This design was run with a modified .lib file in place of the original IHP SG13G2 PDK's. Gate delays, capacitances and power were changed (see the excerpt below), so these are not the results of the original IHP SG13G2. The PDK's .lef, .gds and wire RC files are unchanged.

==> config.mk <==
export PLATFORM = ihp-sg13g2
export DESIGN_NAME = oled_frame_streamer
export DESIGN_NICKNAME = d
export VERILOG_FILES = /design/src/rtl/oled_frame_streamer.sv
export SDC_FILE = /design/constraint.sdc
export NUM_CORES = 1
export LEC_CHECK = 0
export ABC_CLOCK_PERIOD_IN_PS = 1800
export BUFFER_PORTS_ARGS = -buffer_cell sg13g2_buf_2
export CAP_MARGIN = 25
export CORE_UTILIZATION = 60
export DETAILED_ROUTE_END_ITERATION = 8
export LIB_FILES = /design/modified/sg13g2_stdcell_typ_1p20V_25C.lib
export PLACE_DENSITY = 0.87
export SYNTH_ARGS = -nofsm -noshare
export SYNTH_HDL_FRONTEND = slang
export SYNTH_SLANG_ARGS = --single-unit
==> constraint.sdc <==
create_clock -name sclk -period 1.8 [get_ports sclk]
set_input_delay 0.18 -clock sclk [delete_from_list [all_inputs] [get_ports sclk]]
set_output_delay 0.18 -clock sclk [all_outputs]
set_load 0.05 [all_outputs]
==> src/rtl/oled_frame_streamer.sv <==
// SSD1306 frame sequencer: addressing preamble, then frame-buffer bytes,
// one byte per spi_tx start/done handshake with cs_n/dc ownership.
module oled_frame_streamer #(
  parameter int BitCount   = 8,
  parameter int PixelBytes = 1024,
  parameter int AddrWidth  = 10
) (
  input  logic                 sclk,
  input  logic                 reset_n,
  input  logic                 frame_start,
  output logic                 frame_busy,
  output logic                 frame_done,
  output logic [AddrWidth-1:0] fb_addr,
  output logic                 fb_rd,
  input  logic [BitCount-1:0]  fb_data,
  output logic [BitCount-1:0]  tx_data,
  output logic                 tx_start,
  input  logic                 tx_busy,
  input  logic                 tx_done,
  output logic                 dc,
  output logic                 cs_n
);

  typedef enum logic [2:0] {
    IDLE,
    CMD_SEND,
    CMD_WAIT,
    PIX_FETCH,
    PIX_SEND,
    PIX_WAIT,
    FINISH
  } state_t;

  localparam logic [AddrWidth-1:0] LastAddr =
    AddrWidth'(PixelBytes - 1);
  localparam logic [2:0] LastCmd = 3'd5;

  state_t              state;
  logic [2:0]          idx;
  logic [BitCount-1:0] tx_q;

  function automatic logic [BitCount-1:0] rom(
    input logic [2:0] i
  );
    logic [BitCount-1:0] b;
    b = '0;
    unique case (i)
      3'd0:    b = BitCount'(8'h21);
      3'd1:    b = BitCount'(8'h00);
      3'd2:    b = BitCount'(8'h7F);
      3'd3:    b = BitCount'(8'h22);
      3'd4:    b = BitCount'(8'h00);
      3'd5:    b = BitCount'(8'h07);
      default: b = '0;
    endcase
    return b;
  endfunction

  // Read data arrives during PIX_SEND, so present it directly that cycle.
  assign tx_data = (state == PIX_SEND) ? fb_data : tx_q;

  always_ff @(posedge sclk or negedge reset_n) begin
    if (!reset_n) begin
      state      <= IDLE;
      idx        <= '0;
      tx_q       <= '0;
      tx_start   <= 1'b0;
      fb_rd      <= 1'b0;
      fb_addr    <= '0;
      frame_busy <= 1'b0;
      frame_done <= 1'b0;
      dc         <= 1'b0;
      cs_n       <= 1'b1;
    end else begin
      tx_start   <= 1'b0;
      fb_rd      <= 1'b0;
      frame_done <= 1'b0;
      unique case (state)
        IDLE: begin
          if (frame_start && !tx_busy) begin
            state      <= CMD_SEND;
            idx        <= '0;
            cs_n       <= 1'b0;
            dc         <= 1'b0;
            frame_busy <= 1'b1;
            tx_start   <= 1'b1;
            tx_q       <= rom(3'd0);
          end
        end
        CMD_SEND: state <= CMD_WAIT;
        CMD_WAIT: begin
          if (tx_done) begin
            if (idx == LastCmd) begin
              fb_addr <= '0;
              fb_rd   <= 1'b1;
              state   <= PIX_FETCH;
            end else begin
              idx      <= idx + 3'd1;
              tx_start <= 1'b1;
              tx_q     <= rom(idx + 3'd1);
              state    <= CMD_SEND;
            end
          end
        end
        PIX_FETCH: begin
          dc       <= 1'b1;
          tx_start <= 1'b1;
          state    <= PIX_SEND;
        end
        PIX_SEND: begin
          tx_q  <= fb_data;
          state <= PIX_WAIT;
        end
        PIX_WAIT: begin
          if (tx_done) begin
            if (fb_addr != LastAddr) begin
              fb_addr <= fb_addr + 1'b1;
              fb_rd   <= 1'b1;
              state   <= PIX_FETCH;
            end else begin
              frame_done <= 1'b1;
              state      <= FINISH;
            end
          end
        end
        FINISH: begin
          cs_n       <= 1'b1;
          dc         <= 1'b0;
          fb_addr    <= '0;
          frame_busy <= 1'b0;
          state      <= IDLE;
        end
        default: state <= IDLE;
      endcase
    end
  end

endmodule

==> ihp-sg13g2_excerpts/config.mk <==
# Some lines of ihp-sg13g2/config.mk
# The design's config.mk overrides what is set with ?=.
export DONT_USE_CELLS += \
sg13g2_lgcp_1 \
sg13g2_sighold \
sg13g2_slgcp_1 \
sg13g2_dfrbp_2
export IO_PLACER_V ?= Metal2
export IO_PLACER_H ?= Metal3
export MIN_ROUTING_LAYER    ?= Metal2
export MAX_ROUTING_LAYER    ?= Metal5
==> ihp-sg13g2_excerpts/tech.lef <==
# Some lines of ihp-sg13g2/lef/sg13g2_tech.lef
LAYER Metal1
  TYPE ROUTING ;
  DIRECTION HORIZONTAL ;
  PITCH 0.42 ;
  WIDTH 0.16 ;
END Metal1
LAYER Metal2
  TYPE ROUTING ;
  DIRECTION VERTICAL ;
  PITCH 0.48 ;
  WIDTH 0.20 ;
END Metal2
LAYER Metal3
  TYPE ROUTING ;
  DIRECTION HORIZONTAL ;
  PITCH 0.42 ;
  WIDTH 0.20 ;
END Metal3
LAYER Metal4
  TYPE ROUTING ;
  DIRECTION VERTICAL ;
  PITCH 0.48 ;
  WIDTH 0.20 ;
END Metal4
LAYER Metal5
  TYPE ROUTING ;
  DIRECTION HORIZONTAL ;
  PITCH 0.42 ;
  WIDTH 0.20 ;
END Metal5
# Some lines of ihp-sg13g2/lef/sg13g2_stdcell.lef
SITE CoreSite
  CLASS CORE ;
  SIZE 0.48 BY 3.78 ;
END CoreSite
==> ihp-sg13g2_excerpts/setRC.tcl <==
# Some lines of ihp-sg13g2/setRC.tcl
# Resistance in kohm and capacitance in pF, per um of wire. Final timing uses extracted values instead.
set_layer_rc -layer Metal2 -resistance 2.53519E-03 -capacitance 1.69121E-04
set_layer_rc -layer Metal3 -resistance 1.54329E-03 -capacitance 1.82832E-04
set_layer_rc -layer Metal4 -resistance 6.31424E-04 -capacitance 1.66454E-04
set_layer_rc -layer Metal5 -resistance 6.84051E-04 -capacitance 8.57431E-05
set_wire_rc -signal -resistance 2.07259E-03 -capacitance 1.73072E-04
set_wire_rc -clock -resistance 2.48603E-03 -capacitance 1.44812E-04
==> ihp-sg13g2_excerpts/modified/cells.lib <==
/* Modified .lib (not the original IHP SG13G2 values) */
/* An excerpt, not the whole library; the values are the modified ones that the flow read. Cells:
   for some kinds of gate, the type with the most instances after synthesis of the first run. Some
   cells of the worst setup path after synthesis of the first run are included. Some of that path's
   arcs have their delay table, with only the index points near the path's slews and loads. Of an
   arc's conditions, only those that set its delay on the path are kept. The other tables are
   samples, cut to their first index points. Other cells, attributes and tables are omitted. */
/* /design/modified/sg13g2_stdcell_typ_1p20V_25C.lib (modified) */
library (sg13g2_stdcell_typ_1p20V_25C) {
  delay_model : table_lookup;
  capacitive_load_unit (1,pf);
  leakage_power_unit : "1pW";
  time_unit : "1ns";
  voltage_unit : "1V";
  nom_voltage : 1.2;
  power_lut_template (POWER_7x7ds1) {
    variable_1 : input_transition_time;
    variable_2 : total_output_net_capacitance;
  }
  lu_table_template (TIMING_DELAY_7x7ds1) {
    variable_1 : input_net_transition;
    variable_2 : total_output_net_capacitance;
  }
  power_lut_template (passive_POWER_7x1ds1) {
    variable_1 : input_transition_time;
  }
  cell (sg13g2_a21oi_1) {
    area : 9.072;
    cell_leakage_power : 196.9;
    pin (Y) {
      direction : "output";
      function : "!((A1*A2)+B1)";
      timing () {
        related_pin : "A1";
        timing_sense : negative_unate;
        timing_type : combinational;
        cell_rise (TIMING_DELAY_7x7ds1) {
          index_1 ("0.0186, 0.0966, 0.174");
          index_2 ("0.001, 0.0234, 0.039");
          values ( \
            "0.0295534, 0.112583, 0.169304", \
            "0.0457681, 0.133032, 0.19002", \
            "0.0546441, 0.150225, 0.207938" \
          );
        }
      }
    }
    pin (A1) {
      direction : "input";
      capacitance : 0.00265225;
      rise_capacitance : 0.00262761;
      fall_capacitance : 0.00267689;
    }
    pin (A2) {
      direction : "input";
      capacitance : 0.00268355;
      rise_capacitance : 0.00272432;
      fall_capacitance : 0.00264278;
    }
    pin (B1) {
      direction : "input";
      capacitance : 0.0025329;
      rise_capacitance : 0.00259494;
      fall_capacitance : 0.00247086;
    }
  }
  cell (sg13g2_and2_1) {
    area : 9.072;
    cell_leakage_power : 216.048;
    pin (X) {
      direction : "output";
      function : "(A*B)";
      timing () {
        related_pin : "A";
        timing_sense : positive_unate;
        timing_type : combinational;
        cell_rise (TIMING_DELAY_7x7ds1) {
          index_1 ("0.0186, 0.0966, 0.174");
          index_2 ("0.001, 0.0234, 0.039");
          values ( \
            "0.0411044, 0.0837508, 0.110847", \
            "0.0610621, 0.104312, 0.131361", \
            "0.0741588, 0.117921, 0.14511" \
          );
        }
      }
    }
    pin (A) {
      direction : "input";
      capacitance : 0.00251713;
      rise_capacitance : 0.00251893;
      fall_capacitance : 0.00251533;
    }
    pin (B) {
      direction : "input";
      capacitance : 0.00251076;
      rise_capacitance : 0.0025636;
      fall_capacitance : 0.00245791;
    }
  }
  cell (sg13g2_buf_2) {
    area : 9.072;
    cell_leakage_power : 237.824;
    pin (X) {
      direction : "output";
      function : "A";
    }
    pin (A) {
      direction : "input";
      capacitance : 0.00288119;
      rise_capacitance : 0.0029293;
      fall_capacitance : 0.00283307;
    }
  }
  cell (sg13g2_buf_4) {
    area : 14.5152;
    pin (X) {
      direction : "output";
      function : "A";
      timing () {
        related_pin : "A";
        timing_sense : positive_unate;
        timing_type : combinational;
        cell_rise (TIMING_DELAY_7x7ds1) {
          index_1 ("0.0966, 0.174, 0.3294");
          index_2 ("0.001, 0.0936, 0.156");
          values ( \
            "0.106934, 0.179886, 0.22149", \
            "0.134966, 0.210267, 0.25171", \
            "0.176715, 0.257115, 0.297509" \
          );
        }
      }
    }
    pin (A) {
      direction : "input";
      capacitance : 0.00407237;
      rise_capacitance : 0.00424512;
      fall_capacitance : 0.00389962;
    }
  }
  cell (sg13g2_buf_8) {
    area : 23.5872;
    pin (X) {
      direction : "output";
      function : "A";
      timing () {
        related_pin : "A";
        timing_sense : positive_unate;
        timing_type : combinational;
        cell_rise (TIMING_DELAY_7x7ds1) {
          index_1 ("0.0186, 0.0966");
          index_2 ("0.001, 0.1872");
          values ( \
            "0.0530769, 0.122275", \
            "0.0889946, 0.15931" \
          );
        }
      }
    }
    pin (A) {
      direction : "input";
      capacitance : 0.00942236;
      rise_capacitance : 0.00957974;
      fall_capacitance : 0.00926499;
    }
  }
  cell (sg13g2_dfrbpq_1) {
    area : 48.9888;
    cell_leakage_power : 837.246;
    pin (Q) {
      direction : "output";
      function : "IQ";
      timing () {
        related_pin : "CLK";
        timing_sense : non_unate;
        timing_type : rising_edge;
        cell_rise (TIMING_DELAY_7x7ds1) {
          index_1 ("0.0186, 0.0966, 0.174");
          index_2 ("0.001, 0.0234");
          values ( \
            "0.121923, 0.172814", \
            "0.151229, 0.202568", \
            "0.171251, 0.222495" \
          );
        }
      }
    }
    pin (CLK) {
      direction : "input";
      capacitance : 0.00279738;
      rise_capacitance : 0.00299904;
      fall_capacitance : 0.0025621;
      internal_power () {
        rise_power (passive_POWER_7x1ds1) {
          index_1 ("0.0186, 0.0966, 0.174");
          values ( \
            "0.00673855, 0.0065029, 0.00651901" \
          );
        }
      }
    }
    pin (D) {
      direction : "input";
      capacitance : 0.00143382;
      rise_capacitance : 0.00142363;
      fall_capacitance : 0.00144402;
    }
    pin (RESET_B) {
      direction : "input";
      capacitance : 0.00513753;
      rise_capacitance : 0.00514756;
      fall_capacitance : 0.00512916;
    }
    ff (IQ,IQN) {
      clear : "RESET_B'";
      clocked_on : "CLK";
      next_state : "D";
    }
  }
  cell (sg13g2_inv_1) {
    area : 5.4432;
    cell_leakage_power : 80.0141;
    pin (Y) {
      direction : "output";
      function : "!(A)";
      timing () {
        related_pin : "A";
        timing_sense : negative_unate;
        timing_type : combinational;
        cell_rise (TIMING_DELAY_7x7ds1) {
          index_1 ("0.0186, 0.0966");
          index_2 ("0.001, 0.0234");
          values ( \
            "0.0170687, 0.0704644", \
            "0.0330617, 0.105725" \
          );
        }
      }
    }
    pin (A) {
      direction : "input";
      capacitance : 0.00312552;
      rise_capacitance : 0.00318193;
      fall_capacitance : 0.00306912;
    }
  }
  cell (sg13g2_mux2_1) {
    area : 18.144;
    cell_leakage_power : 534.556;
    pin (X) {
      direction : "output";
      function : "(!S*A0)+(S*A1)";
      timing () {
        related_pin : "S";
        timing_sense : negative_unate;
        timing_type : combinational;
        when : "(A0 * !A1)";
        cell_fall (TIMING_DELAY_7x7ds1) {
          index_1 ("0.0186, 0.0966");
          index_2 ("0.039, 0.0648, 0.108");
          values ( \
            "0.158935, 0.197372, 0.261002", \
            "0.181002, 0.219445, 0.283086" \
          );
        }
      }
    }
    pin (A0) {
      direction : "input";
      capacitance : 0.00205761;
      rise_capacitance : 0.00208903;
      fall_capacitance : 0.00202618;
    }
    pin (A1) {
      direction : "input";
      capacitance : 0.00213461;
      rise_capacitance : 0.00216591;
      fall_capacitance : 0.00210332;
    }
    pin (S) {
      direction : "input";
      capacitance : 0.00373723;
      rise_capacitance : 0.00377148;
      fall_capacitance : 0.00370298;
    }
  }
  cell (sg13g2_nand2_1) {
    area : 7.2576;
    cell_leakage_power : 143.805;
    pin (Y) {
      direction : "output";
      function : "!(A*B)";
      internal_power () {
        related_pin : "B";
        rise_power (POWER_7x7ds1) {
          index_1 ("0.0186, 0.0966, 0.174");
          index_2 ("0.001, 0.0234");
          values ( \
            "0.00203324, 0.00218702", \
            "0.00187423, 0.00204513", \
            "0.00199549, 0.00198085" \
          );
        }
      }
    }
    pin (A) {
      direction : "input";
      capacitance : 0.00245304;
      rise_capacitance : 0.00248849;
      fall_capacitance : 0.00241759;
    }
    pin (B) {
      direction : "input";
      capacitance : 0.0025314;
      rise_capacitance : 0.00263163;
      fall_capacitance : 0.00243117;
    }
  }
  cell (sg13g2_nand2b_2) {
    area : 14.5152;
    pin (Y) {
      direction : "output";
      function : "!(!A_N*B)";
      timing () {
        related_pin : "B";
        timing_sense : negative_unate;
        timing_type : combinational;
        cell_fall (TIMING_DELAY_7x7ds1) {
          index_1 ("0.0186, 0.0966, 0.174");
          index_2 ("0.001, 0.0468, 0.078");
          values ( \
            "0.0208973, 0.098113, 0.148822", \
            "0.0368968, 0.129486, 0.180767", \
            "0.045785, 0.156754, 0.211158" \
          );
        }
      }
    }
    pin (A_N) {
      direction : "input";
      capacitance : 0.00186973;
      rise_capacitance : 0.00189728;
      fall_capacitance : 0.00184219;
    }
    pin (B) {
      direction : "input";
      capacitance : 0.00477331;
      rise_capacitance : 0.00485212;
      fall_capacitance : 0.0046945;
    }
  }
  cell (sg13g2_nor2_1) {
    area : 7.2576;
    cell_leakage_power : 101.167;
    pin (Y) {
      direction : "output";
      function : "!(A+B)";
    }
    pin (A) {
      direction : "input";
      capacitance : 0.00328393;
      rise_capacitance : 0.00325315;
      fall_capacitance : 0.00331471;
    }
    pin (B) {
      direction : "input";
      capacitance : 0.00315258;
      rise_capacitance : 0.00323219;
      fall_capacitance : 0.00307297;
    }
  }
  cell (sg13g2_nor2_2) {
    area : 10.8864;
    pin (Y) {
      direction : "output";
      function : "!(A+B)";
      timing () {
        related_pin : "B";
        timing_sense : negative_unate;
        timing_type : combinational;
        cell_rise (TIMING_DELAY_7x7ds1) {
          index_1 ("0.0186, 0.0966");
          index_2 ("0.001, 0.0234");
          values ( \
            "0.0307503, 0.098324", \
            "0.0510691, 0.13191" \
          );
        }
      }
    }
    pin (A) {
      direction : "input";
      capacitance : 0.00626759;
      rise_capacitance : 0.00621821;
      fall_capacitance : 0.00631696;
    }
    pin (B) {
      direction : "input";
      capacitance : 0.00605267;
      rise_capacitance : 0.00621121;
      fall_capacitance : 0.00589411;
    }
  }
  cell (sg13g2_o21ai_1) {
    area : 9.072;
    cell_leakage_power : 265.944;
    pin (Y) {
      direction : "output";
      function : "!((A1+A2)*B1)";
      timing () {
        related_pin : "A1";
        timing_sense : negative_unate;
        timing_type : combinational;
        cell_rise (TIMING_DELAY_7x7ds1) {
          index_1 ("0.0186, 0.0966");
          index_2 ("0.001, 0.0234");
          values ( \
            "0.0401049, 0.134176", \
            "0.057209, 0.153619" \
          );
        }
      }
      internal_power () {
        related_pin : "B1";
        rise_power (POWER_7x7ds1) {
          index_1 ("0.0186, 0.0966, 0.174");
          index_2 ("0.001, 0.0234");
          values ( \
            "0.00172614, 0.00224959", \
            "0.00156982, 0.00200902", \
            "0.00172095, 0.00186158" \
          );
        }
      }
    }
    pin (A1) {
      direction : "input";
      capacitance : 0.00354013;
      rise_capacitance : 0.00363739;
      fall_capacitance : 0.00344287;
    }
    pin (A2) {
      direction : "input";
      capacitance : 0.00350763;
      rise_capacitance : 0.00370392;
      fall_capacitance : 0.00331134;
    }
    pin (B1) {
      direction : "input";
      capacitance : 0.00337011;
      rise_capacitance : 0.0034646;
      fall_capacitance : 0.00327562;
    }
  }
  cell (sg13g2_or3_1) {
    area : 12.7008;
    cell_leakage_power : 197.515;
    pin (X) {
      direction : "output";
      function : "(A+B+C)";
      timing () {
        related_pin : "A";
        timing_sense : positive_unate;
        timing_type : combinational;
        cell_rise (TIMING_DELAY_7x7ds1) {
          index_1 ("0.0186, 0.0966, 0.174");
          index_2 ("0.001, 0.0234, 0.039");
          values ( \
            "0.035506, 0.0727084, 0.0967489", \
            "0.0579931, 0.0954124, 0.119431", \
            "0.0732814, 0.111301, 0.135299" \
          );
        }
      }
    }
    pin (A) {
      direction : "input";
      capacitance : 0.00243858;
      rise_capacitance : 0.00244852;
      fall_capacitance : 0.00242864;
    }
    pin (B) {
      direction : "input";
      capacitance : 0.00237597;
      rise_capacitance : 0.00241052;
      fall_capacitance : 0.00234143;
    }
    pin (C) {
      direction : "input";
      capacitance : 0.0022589;
      rise_capacitance : 0.00234943;
      fall_capacitance : 0.00216837;
    }
  }
  cell (sg13g2_xnor2_1) {
    area : 14.5152;
    cell_leakage_power : 389.534;
    pin (Y) {
      direction : "output";
      function : "!(A^B)";
      timing () {
        related_pin : "A";
        timing_sense : non_unate;
        timing_type : combinational;
        cell_rise (TIMING_DELAY_7x7ds1) {
          index_1 ("0.0186, 0.0966");
          index_2 ("0.001, 0.0234");
          values ( \
            "0.0364454, 0.124898", \
            "0.0548983, 0.146451" \
          );
        }
      }
    }
    pin (A) {
      direction : "input";
      capacitance : 0.00410391;
      rise_capacitance : 0.00412814;
      fall_capacitance : 0.00407968;
    }
    pin (B) {
      direction : "input";
      capacitance : 0.00371447;
      rise_capacitance : 0.00373002;
      fall_capacitance : 0.00369892;
    }
  }
}
The following results are with the modified .lib, not the original.
# Word level (Yosys, flattened, before mapping)
# Index checks and enable logic that the tools add are counted.
dict set report classes {
  n_reduce_logical 15
  n_eq_ne 17
  n_addsub 2
  muxes 38
}
# op n
set op_table {}
lappend op_table {{10-bit two-way mux} 4}
lappend op_table {{8-bit two-way mux} 4}
lappend op_table {{10-bit case mux with 3 select lines} 1}
lappend op_table {{7-bit case mux with 4 select lines} 1}
lappend op_table {{8-bit case mux with 3 select lines} 1}
lappend op_table {{3-bit two-way mux} 7}
lappend op_table {{3-bit case mux with 6 select lines} 1}
lappend op_table {{3-bit == test (second input constant)} 5}
lappend op_table {{3-bit by 2-bit == test with 1-bit output (second input constant)} 4}
lappend op_table {{1-bit two-way mux} 12}
lappend op_table {{2-bit inequality test (second input constant)} 6}
lappend op_table {{10-bit by 1-bit adder with 10-bit output (second input constant)} 1}
lappend op_table {{10-bit inequality test (second input constant)} 1}
lappend op_table {{3-bit nonzero test} 3}
lappend op_table {{4-bit AND reduction} 2}
lappend op_table {{3-bit zero test} 2}
lappend op_table {{1-bit case mux with 2 select lines} 3}
lappend op_table {{1-bit case mux with 3 select lines} 2}
lappend op_table {{3-bit case mux with 2 select lines} 1}
lappend op_table {{5-bit AND reduction} 1}
lappend op_table {{2-bit AND reduction} 2}
lappend op_table {{2-bit nonzero test} 2}
lappend op_table {{3-bit by 1-bit adder with 3-bit output (second input constant)} 1}
lappend op_table {{3-bit by 1-bit == test with 1-bit output (second input constant)} 1}
lappend op_table {{other kinds (4)} 4}
dict set report word_totals {
  register_bits 30
  word_cells 82
  input_bits 13
  out_inout_bits 24
}

# Depth between registers and ports, before layout
# Gate-level depths: netlist of the first run.
dict set report depth {
  depth_word 6
  depth_mapped 6
  depth_no_buf 5
}

# Least setup slack after synthesis of the first run
# OpenSTA, ideal clock, no wires.
dict set report synth_timing {
  path_type {register -> output}
  from {register state[2]}
  to {output port tx_data[2]}
  stages_incl_launch_ff 6
  path_buffers 2
  slack_ps 918
  required_ps 1620
  arrival_ps 702
  cell_sequence {dfrbpq_1 buf_8 nand2b_2 nor2_2 buf_4 mux2_1}
}
dict set report synth_via {
  elab_chain_len 2
}
# element line
set synth_lines {}
lappend synth_lines {{start, declared} 38} ;# state_t state;
lappend synth_lines {{start signal, assigned} 64} ;# state <= IDLE;
lappend synth_lines {{start signal, assigned} 81} ;# state <= CMD_SEND;
lappend synth_lines {{start signal, assigned} 90} ;# CMD_SEND: state <= CMD_WAIT;
lappend synth_lines {{3-bit == test} 60} ;# assign tx_data = (state == PIX_SEND) ? fb_data : tx_q;
lappend synth_lines {{8-bit two-way mux} 60}
lappend synth_lines {{end, declared} 16} ;# output logic [BitCount-1:0] tx_data,
# Every way passes these cells.

# Worst setup path after layout of the first run
dict set report layout_timing {
  from {register state[1]}
  to {output port tx_data[1]}
}
# Same word-level chain as after synthesis.

# Use of the excerpt's cells after synthesis of the first run
# cell n area_um2
set synth_cells_by_type {}
lappend synth_cells_by_type {o21ai_1 35 317.5}
lappend synth_cells_by_type {dfrbpq_1 30 1469.7}
lappend synth_cells_by_type {nand2_1 23 166.9}
lappend synth_cells_by_type {inv_1 20 108.9}
lappend synth_cells_by_type {nor2_1 17 123.4}
lappend synth_cells_by_type {a21oi_1 16 145.2}
lappend synth_cells_by_type {mux2_1 7 127.0}
lappend synth_cells_by_type {and2_1 7 63.5}
lappend synth_cells_by_type {nor2_2 5 54.4}
lappend synth_cells_by_type {buf_2 5 45.4}
lappend synth_cells_by_type {buf_8 2 47.2}
lappend synth_cells_by_type {buf_4 1 14.5}
lappend synth_cells_by_type {nand2b_2 1 14.5}
lappend synth_cells_by_type {xnor2_1 1 14.5}
lappend synth_cells_by_type {or3_1 1 12.7}
lappend synth_cells_by_type {{other types (14)} 51 536.8}
lappend synth_cells_by_type {{all cells} 222 3262.0}

# Cell delays on the worst setup path before layout of the first run
# OpenSTA, ideal clock, no wires.
dict set report synth_launch {
  path_type {register -> output}
  launch_clock_arrival_ns 0.0000
}
# cell pins edge_in_out input_transition_ns fanout load_cap_pF arc_delay_ns t_out_ns
set synth_path_arcs {}
lappend synth_path_arcs {dfrbpq_1 {CLK to Q} {rise to rise} 0.0000 3 0.0191 0.1559 0.1559}
lappend synth_path_arcs {buf_8 {A to X} {rise to rise} 0.0674 10 0.0338 0.0879 0.2437}
lappend synth_path_arcs {nand2b_2 {B to Y} {rise to fall} 0.0307 3 0.0114 0.0415 0.2852}
lappend synth_path_arcs {nor2_2 {B to Y} {fall to rise} 0.0378 7 0.0203 0.0968 0.3820}
lappend synth_path_arcs {buf_4 {A to X} {rise to rise} 0.1014 10 0.0350 0.1356 0.5176}
lappend synth_path_arcs {mux2_1 {S to X} {rise to fall} 0.0513 1 0.0500 0.1846 0.7022}
dict set report synth_capture {
  arrival_ns 0.7022
  required_ns 1.6200
  slack_ns 0.9178
}

The following results are with the modified .lib, not the original.
==> impl_metrics.json, run 1 <==
{
  "final_cell_count_no_fill": 275,
  "synthTopCellsByCount": "o21ai_1 (35), dfrbpq_1 (30), nand2_1 (23), inv_1 (20), nor2_1 (17)",
  "nFillCells": 265,
  "areaGrowthSynthToFinish_pct": 14.4,
  "cp_data_arrival_time_ns": 1.12,
  "worst-path-buf-inv": 3,
  "cts-buffers-inserted": 9,
  "grt_pass1_wl_mm": 9.78,
  "worst_path_max_fanout": 8,
  "h-tree-depth": 3,
  "detail-route-antenna-nets": 0,
  "final_period_minus_worst_setup_slack_ns": 1.30,
  "dpl-instance-area_um2": 3580,
  "hpwlAfterDp_mm": 4.58,
  "drt-vias-per-instance": 6.09,
  "cts.repair_timing.setup_buffer_count": 0,
  "well_tap_count": 0,
  "cpLargestDelayFamily": "buffers and inverters",
  "crit_type": "reg2out",
  "worstSetupEndpoint": "tx_data[1]",
  "critical_path.slowest_cell": "buf_1",
  "place_congestion": 0.497,
  "regArea_um2": 1470,
  "synth_seq_area_share_pct": 45.1,
  "final.period_utilization_pct": 72.3,
  "cts.hold.buffers_added": 0,
  "die-area_um2": 11800,
  "synthTopCellsByArea": "dfrbpq_1 (45%), o21ai_1 (9.7%), nand2_1 (5.1%)",
  "synth.ff_latch_count": 30,
  "globalRoute.totalOverflow": 0,
  "timing.hold.worst.class": "in2reg",
  "run_status": "completed",
  "finish.utilization_pct": 70.8,
  "slew_viol_final": 0,
  "grt_antenna_before_repair": 0,
  "multi_input_comb_area_um2": 1580,
  "cts-root-to-sink-buffers": 2,
  "die_x_um": 109,
  "finalInstanceArea_um2": 3730,
  "critical_path_required_ns": 1.62,
  "r2r_setup_slack_ns": 0.72,
  "netlist-cell-type-count": 29,
  "path_cells": "nand2b_2 > nor2_2 > buf_1 > buf_1 > nand2_1 > o21ai_1 > buf_2",
  "p_leak_nw": 236,
  "synth_nets": 235,
  "finalSetupTns_ns": 0,
  "end_kind": "output pin",
  "tightest_slew_ns": 0.251,
  "drc_errors": 0,
  "drv.max_cap_violation_count": 0,
  "worst_ir_drop_vdd_mv": 3.92,
  "synth.yosys.warnings": 1,
  "finish.net_count": 288,
  "report.power.total_w": 0.00222,
  "drv_fanout": 0,
  "initial_utilization_pct": 61.9,
  "cts.repair.resized": 0,
  "cts_tree": "done",
  "netlist.top_cell.by_area": "dfrbpq_1",
  "rr_endpoint": "tx_q[3]",
  "grt_start_max_net_pins": 9,
  "port-buffer-count": 36,
  "grt_setup_unrepaired": "no",
  "floorplan.io_pins": 37,
  "cts.reportedPaths.clkPinSlew_ns": 0.04,
  "critical_path.reg2reg.startpoint": "state[1]",
  "drtIter0Drc": 125,
  "drt-wirelength-per-cell_um": 21.9,
  "synth-main-ff-cell": "dfrbpq_1",
  "core_area_um2": 5270,
  "chipHeight_um": 109,
  "synth_top_area_share_pct": 45.1,
  "report.final.hold_viol_count": 0,
  "crit_cells": 7,
  "syn-cell-area_um2": 3260,
  "crit_top_cell": "buf_1",
  "slowest_stage_delay_on_critical_path_ns": 0.17,
  "drt_pre_antenna_iters": 4,
  "detail_route.wirelength_mm": 6.01,
  "p_per_area_nw_per_um2": 595,
  "fmaxAchievable_ghz": 0.768,
  "slew_headroom_pct": 90.0,
  "synth.avg_cell_area_um2": 14.7,
  "global_routing_usage_summed_across_all_routing_layers_pct": 7.30,
  "dr_total_vias": 1676,
  "most_instantiated_library_cell_after_synthesis": "o21ai_1",
  "cts-root-buf": "buf_4",
  "setup_viol_count_final": 0,
  "fin_worst_skew_ns": 0.00523,
  "worst_skew_pair.late_latency_ns": 0.21,
  "worst-r2r-cell-count": 6,
  "cp-startpoint": "state[1]",
  "synth_cells": 222,
  "crit_path_start_kind": "register",
  "first_global_vias": 1680,
  "numClockSinks": 30,
  "drive_gt1_share_pct": 21.5,
  "placed_cells_incl_taps": 264,
  "antenna-diode-count": 0,
  "floorplan.rows": 19
}
## routing by layer
layer | GRT usage [%] | share of wire (%) | vias up | wire, µm
Metal1 | - | - | 889 | -
Metal2 | 19.3 | 52 | 747 | 3100
Metal3 | 11.0 | 45 | 38 | 2680
Metal4 | 0 | 3.5 | 2 | 210
Metal5 | 0 | 0.47 | - | 28
## cells in the final DEF (no fill, tap or decap), types with 2 or more instances in the layout
cell type  instances
a21o_1             5
a21oi_1           16
a22oi_1            8
and2_1             7
buf_1             14
buf_2             38
buf_4              9
dfrbpq_1          30
inv_1             20
mux2_1             7
nand2_1           23
nand2_2            2
nand2b_1           3
nand3_1            9
nand3b_1           2
nand4_1            3
nor2_1            17
nor2_2             5
nor2b_1            5
nor2b_2            3
nor3_1             5
nor4_1             3
o21ai_1           35
## tightest hold or removal path: cells and delay by family
kind | cells | cell delay (ns)
buffers and inverters | 1 | 0.05
and+or+nand+nor | 1 | 0.03
AOI/OAI and AO/OA | 1 | 0.03
## kinds of logic (layout without fill, tap and decap cells)
| kind of cell | Yosys count | count (layout) | share of synthesized area, % |
|---|---|---|---|
| xor gates and xnor gates | 1 | 1 | 0.445 |
| buffers and inverters | 28 | 81 | 6.62 |
| AOI/OAI and AO/OA | 64 | 64 | 18.8 |
| muxes | 7 | 7 | 3.89 |
| DFF | 30 | 30 | 45.1 |
| and+or+nand+nor | 92 | 92 | 25.2 |
## sequential cells by signal (all words and copies together), names as in the netlist
register,count
fb_rd,1
state,3
tx_q,8
frame_busy,1
idx,3
cs_n,1
tx_start,1
frame_done,1
dc,1
fb_addr,10
## worst min path at each step
stage                           from          to  depth (start not counted)
after floorplan                 cs_n        cs_n                          2
after global placement    frame_busy  frame_busy                          2
after detailed placement  frame_busy  frame_busy                          2
after CTS                 fb_data[7]     tx_q[7]                          3
after global routing      fb_data[7]     tx_q[7]                          3
final                     fb_data[7]     tx_q[7]                          3
## area by class of cell
| cell class | count | share of cell area, % |
|---|---|---|
| Timing Repair Buffer | 50 | 11.5 |
| Inverter | 20 | 2.92 |
| Sequential cell | 30 | 39.4 |
| Multi-Input combinational cell | 164 | 42.2 |
| Clock buffer | 11 | 3.99 |
## through the flow
step	worst slack (ns)	hold WS (ns)
after detailed placement	0.713	0.214
after global routing	0.363	0.106
final	0.498	0.118
after global placement	0.742	0.211
after floorplan	0.918	0.201
after CTS	0.476	0.108
## where the power goes
group,internal [W],switching (W),total [W]
logic,0.000340,0.000698,0.00104
clock network,0.000199,0.000160,0.000359
registers,0.000718,0.000106,0.000824
Note: power is estimated with default switching activity, not from simulation.
==> run 2, diff against run 1 <==
- ABC_AREA: default -> 1
- ABC_CLOCK_PERIOD_IN_PS: 1800 -> 1300
- CORE_UTILIZATION: 60 -> 55
- PLACE_DENSITY: 0.87 -> 0.82
- clock period: 1.8 -> 1.3 ns (I/O delays scaled with it)
The following results are with the modified .lib, not the original.
==> impl_metrics.json, run 2 <==
{
  "drt-vias-per-instance": 5.70,
  "timing.hold.worst.class": "in2reg",
  "detail-route-antenna-nets": 0,
  "well_tap_count": 0,
  "setup_viol_count_final": 0,
  "cts.hold.buffers_added": 0,
  "fmaxAchievable_ghz": 0.879,
  "end_kind": "output pin",
  "p_per_area_nw_per_um2": 826,
  "first_global_vias": 1468,
  "final_period_minus_worst_setup_slack_ns": 1.14,
  "synth-main-ff-cell": "dfrbpq_1",
  "cts-buffers-inserted": 9,
  "crit_type": "reg2out",
  "final_cell_mix": "nand2_1 (41), buf_2 (38), dfrbpq_1 (30)",
  "dpl-instance-area_um2": 3290,
  "crit_path_start_kind": "register",
  "syn-cell-area_um2": 2910,
  "synth_top_area_share_pct": 50.5,
  "synth_nets": 210,
  "slew_headroom_pct": 92.0,
  "synthTopCellsByArea": "dfrbpq_1 (50%), nand2_1 (10%), o21ai_1 (6.9%)",
  "finalInstanceArea_um2": 3440,
  "registers_with_the_highest_flip_flop_counts": "fb_addr x10, tx_q x8",
  "final.period_utilization_pct": 87.5,
  "cts.repair_timing.setup_buffer_count": 0,
  "final_cell_count_no_fill": 252,
  "largest_register": "fb_addr",
  "h-tree-depth": 3,
  "critical_path_required_ns": 1.17,
  "globalRoute.totalOverflow": 0,
  "core_area_um2": 4930,
  "netlist-cell-type-count": 24,
  "finish.utilization_pct": 69.7,
  "synth_seq_area_share_pct": 50.5,
  "detail_route.wirelength_mm": 5.07,
  "cts_tree": "done",
  "slew_viol_final": 0,
  "dr_total_vias": 1437,
  "die_x_um": 108,
  "drtIter0Drc": 68,
  "antenna-diode-count": 0,
  "finish.net_count": 265,
  "layout_commonest_cell": "nand2_1",
  "cp_data_arrival_time_ns": 1.01,
  "run_status": "completed",
  "worst_path_max_fanout": 7,
  "synth.avg_cell_area_um2": 14.8,
  "hpwlAfterDp_mm": 4.04,
  "nFillCells": 265,
  "fin_worst_skew_ns": 0.00538,
  "placed_cells_incl_taps": 241,
  "drv_fanout": 0,
  "cts.reportedPaths.clkPinSlew_ns": 0.04,
  "synth.yosys.warnings": 1,
  "areaGrowthSynthToFinish_pct": 18.0,
  "grt_pass1_wl_mm": 8.23,
  "port-buffer-count": 36,
  "report.final.hold_viol_count": 0,
  "cts-root-buf": "buf_4",
  "netlist.top_cell.by_area": "dfrbpq_1",
  "numClockSinks": 30,
  "synth.ff_latch_count": 30,
  "r2r_setup_slack_ns": 0.26,
  "drt-wirelength-per-cell_um": 20.1,
  "global_routing_usage_summed_across_all_routing_layers_pct": 6.48,
  "drc_errors": 0,
  "p_leak_nw": 221,
  "synth_cells": 197,
  "cts.repair.resized": 0,
  "drv.max_cap_violation_count": 0,
  "grt_antenna_before_repair": 0,
  "drive_gt1_share_pct": 21.8,
  "worst_ir_drop_vdd_mv": 9.46,
  "place_congestion": 0.479,
  "number_of_flip_flops_under_the_largest_register_name": 10,
  "floorplan.rows": 18,
  "most_instantiated_library_cell_after_synthesis": "nand2_1",
  "worst_skew_pair.late_latency_ns": 0.21,
  "synthTopCellsByCount": "nand2_1 (41), dfrbpq_1 (30), inv_1 (26), o21ai_1 (22), nand3_1 (16)",
  "die-area_um2": 11600,
  "tightest_slew_ns": 0.200,
  "floorplan.io_pins": 37,
  "grt_start_max_net_pins": 9,
  "chipHeight_um": 108,
  "cts-root-to-sink-buffers": 2,
  "drt_pre_antenna_iters": 4,
  "finalSetupTns_ns": 0,
  "grt_setup_unrepaired": "no",
  "initial_utilization_pct": 59.1
}
==> run 2: cell count changes in the layout (fill, tap and decap cells not counted), moves of 5 or more <==
cell and delta:
mux2_1 -7, nand4_1 +12, o21ai_1 -13, nand2_1 +18, a21oi_1 -7, a21o_1 -5
nor2b_1 -5, nor2_1 -13, and2_1 -6, inv_1 +6, nand3_1 +7
==> run 2: final cells by class <==
type	count	area, µm²	area share (%)
Timing Repair Buffer	49	421	12.2
Clock buffer	11	149	4.33
Sequential cell	30	1470	42.8
Inverter	30	174	5.07
Multi-Input combinational cell	132	1220	35.6
==> run 2: cells by family (layout without fill, tap and decap cells) <==
family | Yosys count | in the layout | share of synthesized area (%)
AO/OA/AOI/OAI | 35 | 35 | 11.1
XOR/XNOR | 8 | 8 | 3.99
buffers and inverters | 35 | 90 | 7.54
flip-flops | 30 | 30 | 50.5
AND/OR/NAND/NOR | 89 | 89 | 26.9
==> run 2: layer usage <==
layer | global-route usage, % | routed length [µm]
Metal2 | 15.8 | 2730
Metal3 | 10.7 | 2290
Metal4 | 0 | 41
Metal5 | 0 | 5
==> run 2: worst max-delay path, stage by stage, from the launching register on <==
cell and delay (ns):
dfrbpq_1 0.17, inv_2 0.05, nor3_2 0.10, buf_1 0.15, buf_1 0.11, nand2_1 0.05, o21ai_1 0.03, buf_2 0.14
==> run 2: final timing paths <==
path	cells after the start	startpoint	to
min in group asynchronous	1	reset_n	tx_q[3]
setup reg to reg	8	fb_addr[0]	fb_addr[6]
hold reg to reg	2	tx_q[5]	tx_q[5]
max in group asynchronous	3	reset_n	fb_addr[5]
setup / recovery	7	state[2]	tx_data[0]
hold / removal	3	tx_done	fb_rd
==> run 2: stage by stage <==
stage / setup slack (ns) / total power [W] / hold slack (ns)
floorplan: 0.347 / 0.00201 / 0.189
global placement: 0.263 / 0.00235 / 0.205
detailed placement: 0.268 / 0.00237 / 0.208
CTS: 0.156 / 0.00287 / 0.0521
global route: 0.0677 / 0.00304 / 0.0476
finish: 0.163 / 0.00284 / 0.0613
==> run 2: where the power goes <==
part	total [W]	switching [W]	internal, W
sequential	0.00109	0.0000950	0.000992
combinational	0.00127	0.000914	0.000351
clock	0.000486	0.000210	0.000276
